## config.mk

```make
export PLATFORM = asap7
export DESIGN_NAME = fifo_stream_reader
export DESIGN_NICKNAME = d
export VERILOG_FILES = /design/src/rtl/fifo_stream_reader.sv
export SDC_FILE = /design/constraint.sdc
export NUM_CORES = 1
export LEC_CHECK = 0
export CAP_MARGIN = 20
export CORE_MARGIN = 0.75
export CORE_UTILIZATION = 61
export CORNER = BC
export DETAILED_ROUTE_END_ITERATION = 16
export DONT_BUFFER_PORTS = 1
export GPL_TIMING_DRIVEN = 0
export PLACE_DENSITY = 0.88
export SLEW_MARGIN = 20
export SYNTH_ARGS = -nofsm -noshare
export SYNTH_HDL_FRONTEND = slang
export SYNTH_SLANG_ARGS = --single-unit
```

## constraint.sdc

```tcl
# times in ps, capacitances in fF
create_clock -name i_clk -period 430 [get_ports i_clk]
set_input_delay 86 -clock i_clk [delete_from_list [all_inputs] [get_ports i_clk]]
set_output_delay 86 -clock i_clk [all_outputs]
set_load 2 [all_outputs]
```

## src/rtl/fifo_stream_reader.sv

```systemverilog
// fifo_stream_reader
// Drains the EDC word FIFO through a one-cycle-latency read port and presents
// the words on a valid/ready stream. A two-entry output buffer (head/tail)
// absorbs the read latency so a continuously ready consumer sees one word per
// cycle. Also provides a synchronous flush and a wrapping delivered-word count.

module fifo_stream_reader #(
  parameter int P_DATA_W = 11,
  parameter int P_CNT_W  = 16
) (
  input  logic                i_clk,
  input  logic                i_reset,
  input  logic [P_DATA_W-1:0] i_fifo_data,
  input  logic                i_fifo_empty,
  output logic                o_fifo_read,
  input  logic                i_flush,
  output logic                o_valid,
  output logic [P_DATA_W-1:0] o_data,
  input  logic                i_ready,
  output logic [P_CNT_W-1:0]  o_count,
  output logic                o_busy
);

  logic [1:0]          occ_q;
  logic                inflight_q;
  logic [P_DATA_W-1:0] head_q;
  logic [P_DATA_W-1:0] tail_q;
  logic [P_CNT_W-1:0]  count_q;

  logic                xfer;
  logic [1:0]          occ_free;
  logic [1:0]          occ_after_xfer;

  // Transfer detect and pop decision; a pop is only issued when the slot it
  // will land in is guaranteed free after accounting for the word in flight.
  always_comb begin
    xfer           = (occ_q != 2'd0) && i_ready && !i_flush;
    occ_free       = 2'd2 - occ_q + {1'b0, xfer};
    occ_after_xfer = occ_q - {1'b0, xfer};
    o_fifo_read    = !i_fifo_empty && !i_flush && !i_reset &&
                     (occ_free > {1'b0, inflight_q});
  end

  // Buffer, in-flight tracking and delivered-word counter.
  always_ff @(posedge i_clk) begin
    if (i_reset) begin
      occ_q      <= 2'd0;
      inflight_q <= 1'b0;
      head_q     <= '0;
      tail_q     <= '0;
      count_q    <= '0;
    end else if (i_flush) begin
      // The word returning from last cycle's pop is dropped with the buffer.
      occ_q      <= 2'd0;
      inflight_q <= 1'b0;
    end else begin
      inflight_q <= o_fifo_read;
      if (xfer) begin
        count_q <= count_q + P_CNT_W'(1);
        head_q  <= tail_q;
      end
      // Capture lands in whichever slot is first free after this cycle's
      // transfer; this assignment overrides the head shift when both apply.
      if (inflight_q) begin
        if (occ_after_xfer == 2'd0) begin
          head_q <= i_fifo_data;
        end else begin
          tail_q <= i_fifo_data;
        end
      end
      occ_q <= occ_after_xfer + {1'b0, inflight_q};
    end
  end

  assign o_valid = (occ_q != 2'd0);
  assign o_data  = head_q;
  assign o_count = count_q;
  assign o_busy  = (occ_q != 2'd0) || inflight_q;

endmodule

```

==> results of run 1 <==
==> cells in the final DEF (no fill, tap or decap), drive strengths merged <==
master / instances
AND2: 9
AND3: 17
AO21: 2
AO221: 10
AOI21: 3
AOI211: 1
BUF: 21
DFFHQN: 41
INV: 45
NAND2: 30
NOR2: 2
NOR3: 1
OA21: 4
OA211: 15
OA31: 1
OAI21: 7
OR2: 2
OR3: 10
OR4: 8
OR5: 2
XNOR2: 8
==> critical path: cells and delay by family <==
family                    cells  cell delay [ps]
AOI/OAI and AO/OA             2               38
and+or+nand+nor               1               17
buffers and inverters         1               18
xor gates and xnor gates      1               27
==> final timing paths <==
check | start | to | cells past startpoint
max | i_flush | o_fifo_read | 5
min | i_reset | o_count[10] | 1
max reg2reg | occ_q[1] | o_count[10] | 7
min reg2reg | o_count[11] | o_count[11] | 1
==> flip-flops by register name, summed over array words and instances (netlist names) <==
register    count
o_count        16
occ_q           2
o_data         11
inflight_q      1
tail_q         11
==> metrics by stage <==
step / utilization / setup WS [ps] / instance area (µm²) / power (µW)
detailed placement: 0.657 / 158 / 30.7 / 169
floorplan: - / 163 / 29.2 / 167
finish: 0.669 / 157 / 31.2 / 232
global route: 0.669 / 155 / 31.2 / 236
global placement: 0.657 / 158 / 30.7 / 169
CTS: 0.669 / 158 / 31.2 / 232
==> logic make-up (layout without fill, tap and decap cells) <==
family	Yosys count	after routing	share of synthesized area
AOI/OAI and AO/OA	43	43	0.183
DFF	41	41	0.409
xor gates and xnor gates	8	8	0.0444
buffers and inverters	59	66	0.109
and+or+nand+nor	81	81	0.254
==> where the power goes <==
part | switching (µW) | internal [µW] | leakage [µW]
clock | 44.4 | 24.3 | 0.000348
sequential | 1.24 | 145 | 0.00675
combinational | 9.52 | 6.78 | 0.0119
==> layer usage <==
layer	vias to the layer above	global-route usage	part of all wire
M7	-	0	0
M6	0	0	0
M5	0	0.0272	0.045
M4	29	0.0385	0.10
M3	102	0.158	0.46
M2	1012	0.185	0.40
M1	778	-	-
==> cell usage after synthesis, types with 2 or more instances <==
library cell	count
AND2x2	8
AND3x1	17
AO21x1	2
AO221x1	10
AOI21x1	3
BUFx2	11
BUFx6f	2
DFFHQNx1	41
INVx1	45
NAND2x1	30
NOR2x1	2
OA211x2	15
OA21x2	4
OAI21x1	7
OR2x2	2
OR3x1	9
OR4x1	7
OR5x1	2
XNOR2x2	7
==> cell type report <==
class	instances	area, µm²
tap	50	1.46
clock buffer	7	0.554
inverter	45	1.97
fill	269	15.4
multi-input combinational	132	14.1
buffer	14	1.21
sequential	41	12.0
==> flow_metrics.py, run 1 <==
metrics = {
    "clocking": {
        "cts.sinks": 41,
        "root_buffer": "BUFx2",
        "clk_latency_ps": 39,
        "path_clk_slew_ps": 25,
        "cts_hold_buf": 0,
        "cts_setup_buffers": 0,
        "numCtsBuffers": 5,
        "h-tree-depth": 2,
        "cts_resized": 0,
        "cts_max_path_buffers": 2,
        "cts_tree": "done",
    },
    "sta": {
        "setup-tns-final_ps": 0,
        "hold_viol": 0,
        "slew_headroom": 0.866,
        "slew_viol_final": 0,
        "rsz0062_at_grt": "no",
        "fin_crit_sh": 0.635,
        "setup_viol": 0,
        "whs_ps": 38.0,
        "fin_skew_ps": 3.27,
        "period_minus_slack_ps": 273,
        "tightest_slew_ps": 42.8,
        "fmax_ghz": 3.66,
    },
    "logic_synthesis": {
        "syn-instance-count": 232,
        "syn_area_per_cell_um2": 0.126,
        "seq_area_frac_synth": 0.409,
        "netlist_area_um2": 29.2,
        "synth_cell_types": 27,
        "synth_area_leaders": "DFFHQNx1 (41%), NAND2x1 (9.0%), INVx1 (6.7%), OA211x2 (6.0%), AND3x1 (5.1%)",
        "syn-num-nets": 248,
        "ys_ff_latch": 41,
        "yosysTopAreaCellShare": 0.409,
        "synth_top_area_cell": "DFFHQNx1",
        "async_flop_share": 0,
        "yosys_warnings": 1,
        "synth_flop_cell": "DFFHQNx1",
    },
    "final_layout": {
        "n_antenna_cell": 0,
        "fin_cells": 289,
        "final_layout_size_suffix_gt1_frac": 0.255,
        "nets": 255,
        "area_growth_pct": 6.89,
    },
    "route": {
        "dr.pass1.iters": 4,
        "drtAntennaViolNets": 0,
        "avgRoutedWirePerCell_um": 1.60,
        "avgViaCountPerCell": 6.65,
        "vias": 1921,
        "drtIter0Drc": 51,
        "wl_um": 463,
        "wl_m2_um": 183,
        "dr_wl_m4_um": 47,
        "drc_errors": 0,
        "wl_m3_um": 211,
    },
    "critical_path": {
        "path_cells": "BUFx2 -> NOR2x1 -> XNOR2x2 -> OA211x2 -> OA21x2",
        "critPathMaxFanout": 7,
        "slowest_stage": "XNOR2x2",
        "end_kind": "output pin",
        "critPathLaunchType": "primary input",
        "required_ps": 344,
        "critPathKind": "primary input to output pin",
        "critical-path-max-stage-delay_ps": 27,
        "critPathArrivalTime_ps": 187,
        "r2r_setup_slack_ps": 205,
    },
    "placed_design": {
        "numPortBuffers": 0,
        "hpwlAfterDp_um": 346,
        "gp_congestion": 0.514,
        "placedCellCount": 282,
    },
    "grt": {
        "grt_pass1_wl_um": 733,
        "grt_remaining_overflow": 0,
        "grt_max_degree": 12,
        "track_usage": 0.0832,
        "grt_pass1_vias": 1759,
    },
    "floorplanning": {
        "die_width_um": 8.42,
        "dieHeight_um": 8.42,
        "die-area_um2": 70.9,
        "initial_core_util": 0.626,
        "coreArea_um2": 46.7,
        "num_rows": 25,
        "boundaryPins": 46,
    },
    "power": {
        "power_density_mw_per_mm2": 7420,
        "ir_drop_mv": 1.67,
        "leakagePower_uw": 0.0190,
    },
    "flow_run": {
        "max-cap-violations": 0,
    },
    "run_status": {
        "outcome": "completed",
    },
    "worst_hold_path": {
        "hp-class": "primary input to register",
    },
}
No activity file was read; power rests on OpenSTA's default activity.
==> inputs of run 2 (changes only) <==
--- a/config.mk
+++ b/config.mk
@@ -7,12 +7,12 @@
 export LEC_CHECK = 0
 export CAP_MARGIN = 20
 export CORE_MARGIN = 0.75
-export CORE_UTILIZATION = 61
+export CORE_UTILIZATION = 56
 export CORNER = BC
 export DETAILED_ROUTE_END_ITERATION = 16
 export DONT_BUFFER_PORTS = 1
 export GPL_TIMING_DRIVEN = 0
-export PLACE_DENSITY = 0.88
+export PLACE_DENSITY = 0.86
 export SLEW_MARGIN = 20
 export SYNTH_ARGS = -nofsm -noshare
 export SYNTH_HDL_FRONTEND = slang
==> constraint.sdc (replaced) <==
# times in ps, capacitances in fF
create_clock -name i_clk -period 220 [get_ports i_clk]
set_input_delay 44 -clock i_clk [delete_from_list [all_inputs] [get_ports i_clk]]
set_output_delay 44 -clock i_clk [all_outputs]
set_load 2 [all_outputs]
==> run 2 against run 1 <==
Global-route usage is 0.38 points lower. Worst hold slack worse by 31 ps. Register-to-register slack worse by 200 ps. Final cell count is 3.8% higher. Sequential share of layout area is 1.1 points lower. Critical endpoint is now o_count[11]. Largest cell class unchanged. Largest power group unchanged.
==> flow_metrics.py, run 2 (synthesis gave the netlist of run 1 again) <==
metrics = {
    "run_status": {
        "outcome": "completed",
    },
    "sta": {
        "whs_ps": 6.84,
        "fmax_ghz": 4.65,
        "slew_headroom": 0.868,
        "setup_ws_ps": 4.84,
        "tightest_slew_ps": 42.3,
        "slew_viol_final": 0,
        "hold_viol": 0,
        "setup_viol": 0,
        "fin_crit_sh": 0.978,
        "fin_skew_ps": 3.64,
        "setup-tns-final_ps": 0,
        "period_minus_slack_ps": 215,
    },
    "route": {
        "dr.pass1.iters": 3,
        "vias": 1902,
        "avgRoutedWirePerCell_um": 1.59,
        "drtIter0Drc": 54,
        "avgViaCountPerCell": 6.34,
        "drtAntennaViolNets": 0,
        "wl_um": 477,
        "drc_errors": 0,
    },
    "grt": {
        "grt_remaining_overflow": 0,
        "grt_pass1_vias": 1796,
        "grt_max_degree": 14,
        "track_usage": 0.0794,
        "grt_pass1_wl_um": 783,
    },
    "clocking": {
        "root_buffer": "BUFx2",
        "h-tree-depth": 2,
        "cts.sinks": 41,
        "clk_latency_ps": 40,
        "numCtsBuffers": 5,
        "cts_tree": "done",
        "cts_max_path_buffers": 2,
        "path_clk_slew_ps": 29,
    },
    "critical_path": {
        "required_ps": 251,
        "path_cells": "BUFx6f -> AND2x4 -> OR5x2 -> OR5x1 -> BUFx6f -> OR3x1 -> AOI21x1",
        "critPathMaxFanout": 7,
        "slowest_stage": "DFFHQNx1",
        "critPathLaunchType": "register",
        "critical-path-max-stage-delay_ps": 45,
        "critPathArrivalTime_ps": 246,
        "cp_top_family": "simple AND/OR/NAND/NOR gates",
        "path_buf_inv": 2,
        "end_kind": "register",
        "crit_top_cell": "BUFx6f",
        "critPathKind": "register to register",
    },
    "final_layout": {
        "mostFrequentLayoutCells": "INVx1 (45), DFFHQNx1 (41), NAND2x1 (30)",
        "n_antenna_cell": 0,
        "largest_register_ffs": 16,
        "final_layout_size_suffix_gt1_frac": 0.286,
        "multi_input_area_um2": 14.1,
        "utilization": 0.638,
        "n_fill_cell": 286,
        "nets": 263,
        "regArea_um2": 12.0,
        "area_growth_pct": 10.2,
        "final_common_cell": "INVx1",
    },
    "worst_hold_path": {
        "hp-class": "primary input to register",
    },
    "floorplanning": {
        "dieHeight_um": 8.72,
        "boundaryPins": 46,
        "num_rows": 26,
        "die_width_um": 8.72,
        "die-area_um2": 76.1,
        "initial_core_util": 0.579,
        "coreArea_um2": 50.4,
    },
    "power": {
        "power_density_mw_per_mm2": 15000,
        "total_power_uw": 484,
        "ir_drop_mv": 3.18,
        "leakagePower_uw": 0.0204,
    },
    "placed_design": {
        "numPortBuffers": 0,
        "hpwlAfterDp_um": 346,
        "dp_slack_ps": -2.45,
        "gp_congestion": 0.498,
    },
    "flow_run": {
        "max-cap-violations": 0,
    },
}
==> run 2: cell types whose count changed in the layout (fill, tap and decap cells not counted) <==
cell,previous run,this run
OR5x1,2,1
BUFx2,17,18
OR5x2,0,1
BUFx12,0,1
BUFx6f,2,3
BUFx4f,2,0
BUFx3,0,6
INVx3,0,2
==> run 2: timing repair <==
| action | in CTS | in global routing |
|---|---|---|
| pin swaps | 1 | 2 |
| resized for setup | 0 | 2 |
| cloned | 0 | 1 |
| setup buffers | 0 | 6 |
| endpoints found under the hold margin | 1 | 0 |
| endpoints found under the setup margin | 3 | 3 |
| hold buffers | 1 | 0 |
==> run 2: final cells by class <==
cell class                      count  area share
Buffer                             14      0.0385
Clock buffer                        6      0.0186
Clock inverter                      2     0.00453
Inverter                           45      0.0612
Multi-Input combinational cell    132       0.438
Sequential cell                    41       0.372
Tap cell                           52      0.0471
Timing Repair Buffer                8      0.0208
==> run 2: worst paths after layout <==
path / from / end / slack, ps / cells past startpoint
max: occ_q[1] / o_count[11] / 5 / 7
min: i_reset / o_count[10] / 7 / 2
max reg2reg: occ_q[1] / o_count[11] / 5 / 7
min reg2reg: o_count[11] / o_count[11] / 43 / 1
==> run 2: metal layers <==
layer	track usage	vias to the layer above	wire, µm
M7	0	-	0
M6	0	0	0
M5	0.0400	0	31
M4	0.0344	29	42
M3	0.148	98	221
M2	0.168	981	182
M1	-	794	-
==> run 2: worst reg2reg max path, stage delays in order (launching register included) <==
cell and delay [ps]:
DFFHQNx1 45, BUFx6f 17, AND2x4 16, OR5x2 42
OR5x1 37, BUFx6f 17, OR3x1 23, AOI21x1 9
==> run 2: per-stage QoR <==
| step | cells | area [µm²] |
|---|---|---|
| floorplan | 232 | 29.2 |
| global placement | 284 | 30.7 |
| detailed placement | 284 | 30.7 |
| CTS | 293 | 31.5 |
| global route | 300 | 32.2 |
| finish | 300 | 32.2 |
==> run 2: power breakdown <==
part	internal, µW	switching, µW	leakage (µW)
Combinational	14.2	18.9	0.0131
Sequential	284	2.44	0.00675
Clock	66.9	97.3	0.000544
Total	365	119	0.0204
==> inputs of run 3 (changes only) <==
--- a/config.mk
+++ b/config.mk
@@ -13,6 +13,7 @@
 export DONT_BUFFER_PORTS = 1
 export GPL_TIMING_DRIVEN = 0
 export PLACE_DENSITY = 0.86
+export RECOVER_POWER = 50
 export SLEW_MARGIN = 20
 export SYNTH_ARGS = -nofsm -noshare
 export SYNTH_HDL_FRONTEND = slang
==> run 3 against run 2 <==
First-iteration DRC count is the same. Final cell count is the same. Sequential power is essentially flat. Design area is essentially flat. Sequential cell count is the same. Combinational power is essentially flat. Highest routed layer unchanged. Largest cell class unchanged. Worst hold slack is the same. Via count is the same. Critical path depth is the same. Clock-buffer cell count is the same.
==> flow_metrics.py, run 3 (synthesis gave the netlist of run 1 again) <==
metrics = {
    "final_layout": {
        "final_common_cell": "INVx1",
        "area_growth_pct": 10.1,
        "multi_input_area_um2": 14.1,
        "regArea_um2": 12.0,
        "n_antenna_cell": 0,
        "largest_register_ffs": 16,
        "nets": 263,
        "mostFrequentLayoutCells": "INVx1 (45), DFFHQNx1 (41), NAND2x1 (30)",
        "n_fill_cell": 287,
        "final_layout_size_suffix_gt1_frac": 0.286,
        "fin_cells": 300,
    },
    "sta": {
        "fmax_ghz": 4.65,
        "whs_ps": 6.84,
        "fin_skew_ps": 3.64,
        "tightest_slew_ps": 42.3,
        "setup_ws_ps": 4.84,
        "hold_viol": 0,
        "period_minus_slack_ps": 215,
        "slew_viol_final": 0,
        "slew_headroom": 0.868,
        "setup-tns-final_ps": 0,
        "setup_viol": 0,
        "fin_crit_sh": 0.978,
    },
    "grt": {
        "grt_max_degree": 14,
        "grt_remaining_overflow": 0,
        "track_usage": 0.0794,
        "grt_pass1_vias": 1796,
        "grt_pass1_wl_um": 783,
    },
    "floorplanning": {
        "initial_core_util": 0.579,
        "die-area_um2": 76.1,
        "dieHeight_um": 8.72,
        "coreArea_um2": 50.4,
        "die_width_um": 8.72,
        "boundaryPins": 46,
        "num_rows": 26,
    },
    "route": {
        "dr.pass1.iters": 3,
        "vias": 1902,
        "avgRoutedWirePerCell_um": 1.59,
        "drc_errors": 0,
        "drtAntennaViolNets": 0,
        "wl_um": 477,
        "avgViaCountPerCell": 6.34,
        "drtIter0Drc": 54,
    },
    "clocking": {
        "path_clk_slew_ps": 29,
        "numCtsBuffers": 5,
        "clk_latency_ps": 40,
        "h-tree-depth": 2,
        "root_buffer": "BUFx2",
        "cts_tree": "done",
        "cts.sinks": 41,
        "cts_max_path_buffers": 2,
    },
    "power": {
        "ir_drop_mv": 3.18,
        "switching_share": 0.245,
        "p_switching_uw": 119,
        "power_frac_comb": 0.068,
        "clkPwrFrac": 0.339,
        "seq_power_share": 0.593,
        "p_int_uw": 365,
        "leakagePower_uw": 0.0204,
        "power_density_mw_per_mm2": 15000,
    },
    "critical_path": {
        "critPathArrivalTime_ps": 246,
        "end_kind": "register",
        "critPathLaunchType": "register",
        "critPathKind": "register to register",
        "required_ps": 251,
        "critPathMaxFanout": 7,
    },
    "worst_hold_path": {
        "hp-class": "primary input to register",
    },
    "placed_design": {
        "gp_congestion": 0.498,
        "hpwlAfterDp_um": 346,
        "dp_slack_ps": -2.45,
        "placedCellCount": 284,
        "numPortBuffers": 0,
    },
    "run_status": {
        "outcome": "completed",
    },
    "flow_run": {
        "max-cap-violations": 0,
    },
}
[run 3: cell count changes in the layout (fill, tap and decap cells not counted)]
cell and delta:
BUFx3 -1, BUFx2 +1
[run 3: cell type report]
type	count	share of cell area
timing repair buffer	8	0.0204
inverter	45	0.0612
sequential	41	0.372
tap	52	0.0471
clock inverter	2	0.00453
buffer	14	0.0385
multi-input combinational	132	0.438
clock buffer	6	0.0186
[run 3: final timing paths]
path,from,endpoint,slack (ps),depth (start not counted)
max,occ_q[1],o_count[11],5,7
min,i_reset,o_count[10],7,2
max reg2reg,occ_q[1],o_count[11],5,7
min reg2reg,o_count[11],o_count[11],43,1
[run 3: per-layer routing]
metal / wire length, µm / part of all wire / global-route usage
M7: 0 / 0 / 0
M6: 0 / 0 / 0
M5: 31 / 0.065 / 0.0400
M4: 42 / 0.088 / 0.0344
M3: 221 / 0.46 / 0.148
M2: 182 / 0.38 / 0.168
[run 3: stage by stage]
| step | total power, µW | instance area, µm² | utilization |
|---|---|---|---|
| final | 484 | 32.2 | 0.638 |
| after global routing | 495 | 32.2 | 0.638 |
| after CTS | 484 | 31.5 | 0.626 |
| after detailed placement | 330 | 30.7 | 0.609 |
| after global placement | 330 | 30.7 | 0.609 |
| after floorplan | 327 | 29.2 | - |
[run 3: power by group through the flow]
stage,Sequential (µW),Combinational (µW),Clock [µW]
after global placement,298,31.9,0
after floorplan,298,29.1,0
after global routing,287,35.1,172
after CTS,287,32.6,164
after detailed placement,298,32.0,0
final,287,33.0,164
[run 3: repair_timing]
action,in CTS,in global routing
setup buffers,0,6
hold endpoints to repair,1,0
endpoints found under the setup margin,3,3
cloned,0,1
gates resized for setup,0,2
hold buffers,1,0
pin swaps,1,2
[run 3: critical path, stage by stage (launching register included)]
cell and delay, ps:
DFFHQNx1 45, BUFx6f 17, AND2x4 15, OR5x2 41
OR5x1 37, BUFx6f 17, OR3x1 22, AOI21x1 9
